**src/rtl/bin2bcd_seq.sv**
```systemverilog
// bin2bcd_seq
// Sequential binary-to-BCD converter (shift-add-3 / double-dabble) feeding the
// FND digit-mux/decoder. One conversion takes BIN_W shift cycles plus one
// result cycle, with results visible BIN_W+1 cycles after the accept edge.
// Out-of-range inputs saturate to all nines. Leading zeros can optionally be
// blanked.
//
// Ports
//   i_clk       system clock, rising edge
//   i_reset     asynchronous reset, active-high
//   i_start     conversion request, accepted only when idle
//   i_bin       unsigned binary value, sampled on the accept edge
//   i_blank_en  leading-zero blanking enable, sampled on the accept edge
//   o_busy      high from the accept edge until o_done falls
//   o_done      one-cycle pulse, result outputs just updated
//   o_bcd       packed BCD result, units digit in [3:0]
//   o_digit_en  per-digit display enable, bit 0 = units
//   o_overflow  last result saturated (i_bin > 10^DIGITS-1)
module bin2bcd_seq #(
  parameter int unsigned BIN_W  = 14,
  parameter int unsigned DIGITS = 4
) (
  input  logic                  i_clk,
  input  logic                  i_reset,
  input  logic                  i_start,
  input  logic [BIN_W-1:0]      i_bin,
  input  logic                  i_blank_en,
  output logic                  o_busy,
  output logic                  o_done,
  output logic [4*DIGITS-1:0]   o_bcd,
  output logic [DIGITS-1:0]     o_digit_en,
  output logic                  o_overflow
);

  localparam int unsigned BW    = 4 * DIGITS;
  localparam int unsigned SW    = BW + BIN_W;
  localparam int unsigned CNT_W = $clog2(BIN_W + 1);

  function automatic logic [63:0] max_bcd_value();
    logic [63:0] v;
    v = 64'd1;
    for (int unsigned i = 0; i < DIGITS; i++) v = v * 64'd10;
    return v - 64'd1;
  endfunction

  // Largest value representable in DIGITS decimal digits. When 2^BIN_W-1
  // never exceeds it, the overflow compare reduces to a constant 0.
  localparam logic [63:0] MAX_VAL = max_bcd_value();

  typedef enum logic [1:0] {ST_IDLE, ST_SHIFT, ST_DONE} state_t;

  state_t            state, state_n;
  logic [SW-1:0]     scratch, scratch_n, adj;
  logic [CNT_W-1:0]  cnt, cnt_n;
  logic              blank_q, blank_n;
  logic              ovf_q, ovf_n;
  logic              busy_n, done_n, overflow_n;
  logic [BW-1:0]     bcd_n;
  logic [DIGITS-1:0] en_n, en_calc;
  logic              seen;

  always_ff @(posedge i_clk or posedge i_reset) begin
    if (i_reset) begin
      state      <= ST_IDLE;
      scratch    <= '0;
      cnt        <= '0;
      blank_q    <= 1'b0;
      ovf_q      <= 1'b0;
      o_busy     <= 1'b0;
      o_done     <= 1'b0;
      o_bcd      <= '0;
      o_digit_en <= DIGITS'(1);
      o_overflow <= 1'b0;
    end else begin
      state      <= state_n;
      scratch    <= scratch_n;
      cnt        <= cnt_n;
      blank_q    <= blank_n;
      ovf_q      <= ovf_n;
      o_busy     <= busy_n;
      o_done     <= done_n;
      o_bcd      <= bcd_n;
      o_digit_en <= en_n;
      o_overflow <= overflow_n;
    end
  end

  always_comb begin
    state_n    = state;
    scratch_n  = scratch;
    cnt_n      = cnt;
    blank_n    = blank_q;
    ovf_n      = ovf_q;
    busy_n     = o_busy;
    done_n     = 1'b0;
    bcd_n      = o_bcd;
    en_n       = o_digit_en;
    overflow_n = o_overflow;
    adj        = scratch;
    en_calc    = DIGITS'(1);
    seen       = 1'b0;

    case (state)
      ST_IDLE: begin
        // o_busy drops here, in step with the o_done pulse, unless a new
        // request is accepted on the same edge.
        busy_n = 1'b0;
        if (i_start) begin
          scratch_n = SW'(i_bin);
          blank_n   = i_blank_en;
          ovf_n     = 64'(i_bin) > MAX_VAL;
          cnt_n     = '0;
          busy_n    = 1'b1;
          state_n   = ST_SHIFT;
        end
      end

      ST_SHIFT: begin
        for (int unsigned j = 0; j < DIGITS; j++) begin
          if (adj[BIN_W + 4*j +: 4] >= 4'd5)
            adj[BIN_W + 4*j +: 4] = adj[BIN_W + 4*j +: 4] + 4'd3;
        end
        scratch_n = {adj[SW-2:0], 1'b0};
        cnt_n     = cnt + 1'b1;
        if (cnt == CNT_W'(BIN_W - 1)) state_n = ST_DONE;
      end

      ST_DONE: begin
        // Scan from the top digit down: a digit stays lit once any digit at
        // or above it is non-zero. The units digit is always lit.
        for (int unsigned j = 1; j < DIGITS; j++) begin
          seen = seen | (scratch[BIN_W + 4*(DIGITS-j) +: 4] != 4'd0);
          en_calc[DIGITS-j] = seen;
        end
        bcd_n      = ovf_q ? {DIGITS{4'h9}} : scratch[SW-1 -: BW];
        en_n       = (!blank_q || ovf_q) ? '1 : en_calc;
        overflow_n = ovf_q;
        done_n     = 1'b1;
        state_n    = ST_IDLE;
      end

      default: state_n = ST_IDLE;
    endcase
  end

endmodule
```
**config.mk**
```make
export PLATFORM = asap7
export DESIGN_NAME = bin2bcd_seq
export DESIGN_NICKNAME = d
export VERILOG_FILES = /design/src/rtl/bin2bcd_seq.sv
export SDC_FILE = /design/constraint.sdc
export NUM_CORES = 1
export LEC_CHECK = 0
export ABC_AREA = 1
export BUFFER_PORTS_ARGS = -buffer_cell BUFx2_ASAP7_75t_R
export CAP_MARGIN = 20
export CORE_MARGIN = 1.2
export CORE_UTILIZATION = 57
export CORNER = TC
export CTS_CLUSTER_SIZE = 20
export DETAILED_ROUTE_END_ITERATION = 10
export PLACE_DENSITY = 0.76
export SLEW_MARGIN = 20
export SYNTH_ARGS = -nofsm -noshare
export SYNTH_HDL_FRONTEND = slang
export SYNTH_SLANG_ARGS = --single-unit
```
**constraint.sdc**
```tcl
# times in ps, capacitances in fF
create_clock -name i_clk -period 340 [get_ports i_clk]
set_clock_uncertainty 15 [all_clocks]
set_input_delay 17 -clock i_clk [delete_from_list [all_inputs] [get_ports i_clk]]
set_output_delay 17 -clock i_clk [all_outputs]
set_load 1 [all_outputs]
```
==> results of run 1 <==
cell type report:
class / count / area share (%)
clock buffer: 15 / 2.75
inverter: 48 / 3.83
multi-input combinational: 188 / 35.0
sequential: 60 / 40.1
tap: 64 / 3.29
tie: 61 / 4.71
timing repair buffer: 78 / 10.2
layout by cell type, fill, tap and decap left out, types with 6 or more instances in the layout:
cell type	n
AND2x2	17
AND3x1	6
AO21x1	18
AO22x1	8
AOI21x1	9
AOI22x1	7
BUFx2	85
DFFASRHQNx1	60
INVx1	44
NAND2x1	28
NOR2x1	29
OAI21x1	42
OAI22x1	9
TIEHIx1	61
path summary, 6_finish.rpt:
kind	endpoint	slack, ps
worst max-delay path	scratch[3]	51
worst min-delay path	scratch[11]	1
worst max register to register	scratch[3]	51
worst min register to register	scratch[7]	42
max in group asynchronous	scratch[23]	214
min in group asynchronous	o_bcd[0]	2
per-layer routing:
layer | wire (um) | vias to the layer above | GRT usage (%)
M1 | - | 1212 | -
M2 | 300 | 1746 | 16.7
M3 | 395 | 162 | 15.7
M4 | 54 | 34 | 1.82
M5 | 35 | 0 | 3.37
M6 | 0 | 0 | 0
M7 | 0 | - | 0
logic make-up after synthesis:
family / synth area share (%)
and+or+nand+nor: 16.7
DFF: 48.7
other: 0.0937
AOI/OAI and AO/OA: 24.4
xor gates and xnor gates: 1.37
buffers and inverters: 8.65
tightest hold or removal path, stage by stage:
cell,delay [ps]
BUFx2,15
BUFx2,17
INVx1,11
NOR2x1,14
OAI21x1,13
OAI21x1,9
power by group:
group / switching, mW / leakage [nW] / internal (mW)
logic: 0.290 / 23.4 / 0.237
registers: 0.0887 / 10.0 / 0.338
clock network: 0.0699 / 1.84 / 0.0760
state kept, by name, indices dropped and copies added (netlist names):
name	cells
scratch	30
o_bcd	16
cnt	4
o_digit_en	3
state	2
blank_q	1
o_busy	1
o_done	1
o_overflow	1
ovf_q	1
what timing repair did:
action,CTS,global route
setup buffers,0,0
hold buffers,35,0
endpoints found under the hold margin,48,0
through the flow:
step / utilization [%] / cells / setup WS, ps / power, mW / instance area (um^2)
after floorplan: - / 372 / 104 / 0.884 / 49.3
after global placement: 67.8 / 464 / 57.7 / 0.939 / 52.5
after detailed placement: 67.8 / 464 / 53.6 / 0.947 / 52.5
after CTS: 73.2 / 514 / 52.8 / 1.10 / 56.7
after global routing: 73.2 / 514 / 42.0 / 1.14 / 56.7
final: 73.2 / 514 / 51.2 / 1.10 / 56.7
==> impl_metrics.toml, run 1 <==
[run_status]
outcome = "completed"

[critical_path]
crit_fanout = 35
end_kind = "flip-flop"
startpoint = "state[0]"
cp_common_cell = "OAI21x1"
r2r_cells = 5
critPathTopFamily = "simple AND/OR/NAND/NOR gates"
critical_path.cell_chain = "INVx3 > NAND2x2 > AND2x2 > OAI21x1 > OAI21x1"
worstPathArrival_ps = 316
slowest_stage = "DFFASRHQNx1"
worstSetupStartpointType = "flip-flop"
path_buf_inv = 1
r2r_start = "state[0]"
crit_required_ps = 367
slowest_delay_ps = 90
critPathKind = "flip-flop to flip-flop"
crit_cells = 5

[global_route]
grt_pass1_vias = 3039
grt_overflow = 0
grt_max_degree = 36
grtUsageTotal_pct = 7.69
grt_pass1_wl_mm = 1.36

[yosys]
synth_top_area_share_pct = 48.7
synth.area.top_cells = "DFFASRHQNx1 49%, OAI21x1 10%, NOR2x1 5.4%, NAND2x1 5.2%, INVx1 4.2%"
async_flop_share_pct = 100
synth.distinct_cells = 27
synth_top_area_cell = "DFFASRHQNx1"
ys_seq_elements = 60
syn-cell-area_um2 = 46.7
ys_seq_area_share_pct = 48.7
synth_common_cells = "60 x DFFASRHQNx1, 45 x INVx1, 42 x OAI21x1"
syn_inst = 312
synth.most_common_cell = "DFFASRHQNx1"
avgSynthCellArea_um2 = 0.150
yosys_warnings = 1
synth_ff_type = "DFFASRHQNx1"

[timing]
rsz0062_at_grt = "no"
period_minus_slack_ps = 289
hold_viol = 0
slew_headroom_pct = 49.9
final-setup-viol-count = 0
setup_tns_ps = 0
worstMarginPinSlew_ps = 160
whs_ps = 1.21
timing.fmax_mhz = 3460
slew_viol_final = 0
timing.final.crit_share_pct = 84.9

[min_path]
holdPathStages = 6
hold_start = "i_bin[11]"
min_path_type = "primary input to flip-flop"

[placed_design]
dpl.hpwl_um = 533
place.gp.congestion = 0.580
io_buffers = 39

[layout]
fin_nets = 464
layout-drive-gt1-share_pct = 28.4
multiInputGateArea_um2 = 19.8
diodes = 0
synthToLayoutAreaGrowth_pct = 21.4
fillerInstances = 416
layout.area.seq_um2 = 22.7

[floorplan]
io_pins = 41
die_area_um2 = 131
start_util_pct = 60.3
core_region_area_um2 = 77.4
dieWidth_um = 11.4
die_y_um = 11.4
rows = 32

[routing]
drt-initial-drc-count = 88
ant_nets = 0
avgRoutedWirePerCell_um = 1.53
totalWireLength_um = 786
vias = 3154
viasPerCell = 6.14
drtPass1Iterations = 4
drc = 0

[power_and_ir_drop]
power_density_nw_per_um2 = 19400
p_leak_nw = 35.3
ir_drop_uv = 5510

[clock_network]
cts.root.buffer_cell = "BUFx2"
cts_sinks = 60
cts_buffers = 9
insertion_delay_ps = 61
cts_max_level = 3
post_cts_resized = 0
cts.clk_slew.worst_paths_ps = 30
clock_path_buffers = 2
cts_tree = "done"

[run]
drv_cap = 0
Power figures use the tool's default switching activity.
==> inputs of run 2 (changes only) <==
CORE_UTILIZATION = 53   (was 57)
PLACE_DENSITY = 0.74   (was 0.76)
clock period = 263 ps   (was 340 ps; I/O delays follow)
==> run 2 against run 1 <==
Against the previous run:
- worst setup slack worse by 35 ps
- final cell count rose by 4.1%
- critical path type unchanged
- first-iteration DRC count down 8.0%
- fmax increased by 17%
- critical path depth grew 1
- cell area rose by 3.1%
- utilization down 4.6 points
- total power increased by 33%
- largest cell class unchanged
- register-to-register slack lost 35 ps
- wire length increased by 0.13%
- clock-buffer cell count fell by 1
- highest routed layer unchanged
- sequential share of layout area fell by 1.2 points
==> impl_metrics.toml, run 2 (synthesis results as in run 1) <==
[global_route]
grt_pass1_wl_mm = 1.38
grt_overflow = 0
grtUsageTotal_pct = 7.59
grt_max_degree = 40
grt_pass1_vias = 3134

[critical_path]
r2r_cells = 6
ff2ff_setup_slack_ps = 16
end_kind = "flip-flop"
rr_endpoint = "blank_q"
critPathKind = "flip-flop to flip-flop"
crit_required_ps = 295
r2r_start = "state[0]"
crit_fanout = 6
worstSetupStartpointType = "flip-flop"
worstPathArrival_ps = 279

[floorplan]
die_area_um2 = 139
rows = 34
start_util_pct = 54.7
core_region_area_um2 = 85.3
die_y_um = 11.8
dieWidth_um = 11.8
io_pins = 41

[timing]
period_minus_slack_ps = 247
whs_ps = 4.08
timing.final.crit_share_pct = 93.8
slew_headroom_pct = 70.7
timing.final.ws_setup_ps = 16.3
setup_tns_ps = 0
final-setup-viol-count = 0
hold_viol = 0
rsz0062_at_grt = "no"
slew_viol_final = 0
worstMarginPinSlew_ps = 93.7
timing.fmax_mhz = 4050

[power_and_ir_drop]
power.switching_mw = 0.591
p_sw_share_pct = 40.6
ir_drop_uv = 6640
power_density_nw_per_um2 = 25000
p_seq_share_pct = 37.1
p_leak_nw = 37.7
p_comb_share_pct = 49.0
power.internal_mw = 0.866
p_clk_share_pct = 13.9

[layout]
layout.area.seq_um2 = 22.7
fillerInstances = 479
largestRegisters = "scratch (30), o_bcd (16), cnt (4)"
synthToLayoutAreaGrowth_pct = 25.2
largest_reg_flops = 30
top_register = "scratch"
layout_common_cells = "89 x BUFx2, 61 x TIEHIx1, 60 x DFFASRHQNx1, 44 x INVx1, 42 x OAI21x1"
utilization_pct = 68.5
diodes = 0
layout-drive-gt1-share_pct = 31.0
multiInputGateArea_um2 = 19.8
fin_nets = 480
final_common_cell = "BUFx2"

[routing]
dr_wl_m3_um = 398
top_layer = "M5"
drtPass1Iterations = 2
ant_nets = 0
drt-initial-drc-count = 81
drt-m2-wl_um = 287
dr_wl_m4_um = 69
viasPerCell = 5.97
avgRoutedWirePerCell_um = 1.47
totalWireLength_um = 787
drc = 0
vias = 3194

[min_path]
hold_start = "i_bin[9]"
holdPathEnd = "ovf_q"
holdPathStages = 6
min_path_type = "primary input to flip-flop"

[placed_design]
io_buffers = 39
preCtsSetupSlack_ps = 21.9
dpl.hpwl_um = 571
place.gp.congestion = 0.566

[clock_network]
cts_sinks = 60
insertion_delay_ps = 63
cts.root.buffer_cell = "BUFx2"
cts.clk_slew.worst_paths_ps = 32
cts_tree = "done"
cts_setup_buffers = 0
cts_max_level = 3
cts_buffers = 9
clock_path_buffers = 2

[run]
drv_cap = 0

[run_status]
outcome = "completed"
==> run 2: changes by cell type in the layout (fill, tap and decap cells not counted) <==
cell,before,now
BUFx10,2,1
BUFx6f,1,4
BUFx3,3,10
BUFx2,85,89
INVx4,0,1
INVx3,1,2
BUFx8,2,4
==> run 2: area by class of cell <==
type                    instances  area share (%)
flip-flops and latches         60            38.9
multi-input cells             188            34.0
repair buffers                 94            12.5
tie cells                      61            4.57
inverters                      48            3.72
well taps                      68            3.39
clock buffers                  14            2.67
clock inverters                 2           0.275
==> run 2: through the flow <==
stage	cells	power (mW)	instance area, um^2
4_1_cts	534	1.46	58.3
6_report	535	1.46	58.4
3_3_place_gp	478	1.24	53.7
5_1_grt	535	1.52	58.4
2_1_floorplan	372	1.14	49.3
3_5_place_dp	478	1.25	53.7
==> run 2: power groups by stage <==
stage	Clock, mW	Combinational [mW]	Sequential [mW]
final	0.203	0.714	0.541
after global routing	0.213	0.759	0.551
after CTS	0.204	0.718	0.542
after detailed placement	0	0.704	0.551
after global placement	0	0.695	0.549
after floorplan	0	0.604	0.539
==> run 2: how the worst max path moves through the flow <==
stage	startpoint	endpoint	slack [ps]	cells past startpoint
floorplan	state[0]	scratch[4]	27	6
global route	state[0]	blank_q	7	6
finish	state[0]	blank_q	16	6
detailed placement	state[1]	o_digit_en[2]	22	6
global placement	state[1]	scratch[5]	26	5
CTS	state[0]	blank_q	15	6
==> run 2: what timing repair did <==
| item | in CTS | in global routing |
|---|---|---|
| hold endpoints to repair | 44 | 1 |
| hold buffers | 40 | 1 |
| setup endpoints to repair | 0 | 0 |
| gates resized for setup | 0 | 0 |
==> run 2: worst max-delay path, cell delays in order (launching register included) <==
cell and delay (ps):
DFFASRHQNx1 73, BUFx3 32, NAND2x1 22, NOR2x1 36
NOR2x1 17, AO21x1 18, BUFx2 17
==> run 2: layer usage <==
layer	vias up	GRT usage, %
M3	157	15.8
M5	0	2.52
M6	0	0
M2	1759	16.4
M4	33	2.44
M1	1245	-
M7	-	0
==> inputs of run 3 (changes only) <==
clock period = 220 ps   (was 263 ps; I/O delays follow)
==> run 3 against run 2 <==
Against the previous run:
- the run now ends with setup timing unresolved
- clock power is 13% higher
- final cell count up 3.6%
- non-clock buffer count grew 19
- via count is 4.4% higher
- register-to-register slack lost 26 ps
- utilization up 3.7 points
- fmax increased by 7.2%
- worst setup slack lost 26 ps
- total power up 25%
- sequential share of layout area is 2.0 points lower
- highest routed layer unchanged
==> impl_metrics.toml, run 3 (synthesis results as in run 1) <==
[run_status]
outcome = "complete, but fails checks"
violations = "setup timing"

[min_path]
min_path_type = "primary input to flip-flop"
holdPathEnd = "scratch[2]"
hold_start = "i_bin[2]"
holdPathStages = 6

[timing]
final-setup-viol-count = 39
worstMarginPinSlew_ps = 105
period_minus_slack_ps = 230
slew_viol_final = 0
slew_headroom_pct = 67.1
whs_ps = 3.50
timing.final.crit_share_pct = 105
hold_viol = 0
timing.final.ws_setup_ps = -10.2
rsz0062_at_grt = "yes"
timing.fmax_mhz = 4340

[routing]
vias = 3334
ant_nets = 0
viasPerCell = 6.02
drt-initial-drc-count = 44
totalWireLength_um = 865
drtPass1Iterations = 4
avgRoutedWirePerCell_um = 1.56
drc = 0

[layout]
utilization_pct = 72.2
diodes = 0
largest_reg_flops = 30
layout-drive-gt1-share_pct = 34.8
final_common_cell = "BUFx2"
layout_common_cells = "94 x BUFx2, 61 x TIEHIx1, 60 x DFFASRHQNx1, 44 x INVx1, 42 x OAI21x1"
fin_nets = 500
synthToLayoutAreaGrowth_pct = 31.9
largestRegisters = "scratch (30), o_bcd (16), cnt (4)"
top_register = "scratch"
design_area_um2 = 61.5
fillerInstances = 467

[critical_path]
crit_required_ps = 247
worstSetupStartpointType = "flip-flop"
critPathKind = "flip-flop to flip-flop"
worstPathArrival_ps = 257
r2r_cells = 5
slowest_stage = "DFFASRHQNx1"
rr_endpoint = "scratch[9]"
slowest_delay_ps = 83
end_kind = "flip-flop"
crit_fanout = 8
startpoint = "state[1]"
critical_path.cell_chain = "NAND2x2 > BUFx6f > AND2x4 > OAI21x1 > OAI21x1"
path_buf_inv = 1
r2r_start = "state[1]"
ff2ff_setup_slack_ps = -10
critPathTopFamily = "flip-flops"
cp_common_cell = "OAI21x1"

[placed_design]
preCtsSetupSlack_ps = -8.68
dpl.hpwl_um = 577
place.gp.congestion = 0.535
io_buffers = 39
postPlaceCellArea_um2 = 55.3

[clock_network]
clock_path_buffers = 2
cts.clk_slew.worst_paths_ps = 30
cts_tree = "done"
cts.root.buffer_cell = "BUFx2"
cts_max_level = 3
cts_sinks = 60
insertion_delay_ps = 62
cts_buffers = 9

[floorplan]
io_pins = 41
core_region_area_um2 = 85.3
start_util_pct = 54.7
dieWidth_um = 11.8
rows = 34
die_y_um = 11.8
die_area_um2 = 139

[run]
drv_cap = 0

[global_route]
grt_pass1_vias = 3314
busiest_layer = "M3"
grt.m2_usage_pct = 16.6
m3_usage_pct = 17.0
grtUsageTotal_pct = 8.05
grt_overflow = 0
grt_max_degree = 61
grt_pass1_wl_mm = 1.45
use_m4_pct = 2.27

[power_and_ir_drop]
ir_drop_uv = 8610
power_density_nw_per_um2 = 29600
p_leak_nw = 43.1
## run 3: cell count changes in the layout (fill, tap and decap cells not counted), sizes merged
cell	previous run	this run
BUF	108	128
INV	50	48
NOR2	30	31
## run 3: layout make-up
cell class                 instances  area (um^2)  area share, %
clock buffer                      15         1.56           2.53
multi-input combinational        189         20.9           33.9
timing repair buffer             113         9.52           15.5
tie                               61         2.67           4.34
inverter                          48         2.20           3.58
sequential                        60         22.7           37.0
tap                               68         1.98           3.22
## run 3: where the power goes
group	switching (mW)	internal, mW	total [mW]
clock network	0.113	0.118	0.230
logic	0.508	0.453	0.961
registers	0.111	0.522	0.633
total	0.732	1.09	1.82
## run 3: stage by stage
stage / cells / total power [mW] / setup TNS [ps]
floorplan: 372 / 1.37 / -280
global placement: 492 / 1.54 / -53.4
detailed placement: 492 / 1.56 / -143
CTS: 550 / 1.81 / -188
global route: 554 / 1.90 / -470
finish: 554 / 1.82 / -237
## run 3: worst max-delay path by stage
stage               endpoint  slack [ps]  cells after the start
2_1_floorplan    scratch[11]         -15                      6
3_3_place_gp        o_bcd[6]          -5                      4
3_5_place_dp        o_bcd[2]          -9                      4
4_1_cts        o_digit_en[1]          -9                      6
5_1_grt        o_digit_en[2]         -15                      6
6_report          scratch[9]         -10                      5
## run 3: repair_timing
action,in CTS,in global routing
hold endpoints to repair,87,4
resized for setup,14,8
hold buffers,40,4
setup endpoints to repair,36,48
setup buffers,1,0
cloned,2,0
pin swaps,23,7
## run 3: worst register-to-register path, stage by stage (launching register included)
cell	delay, ps
DFFASRHQNx1	83
NAND2x2	38
BUFx6f	32
AND2x4	22
OAI21x1	11
OAI21x1	10
## run 3: routing by layer
| layer | wire length, um | share of wire, % | up-vias |
|---|---|---|---|
| M5 | 38 | 4.4 | 0 |
| M2 | 315 | 36 | 1846 |
| M6 | 0 | 0 | 0 |
| M3 | 444 | 51 | 156 |
| M4 | 66 | 7.6 | 47 |
| M7 | 0 | 0 | - |
| M1 | - | - | 1285 |
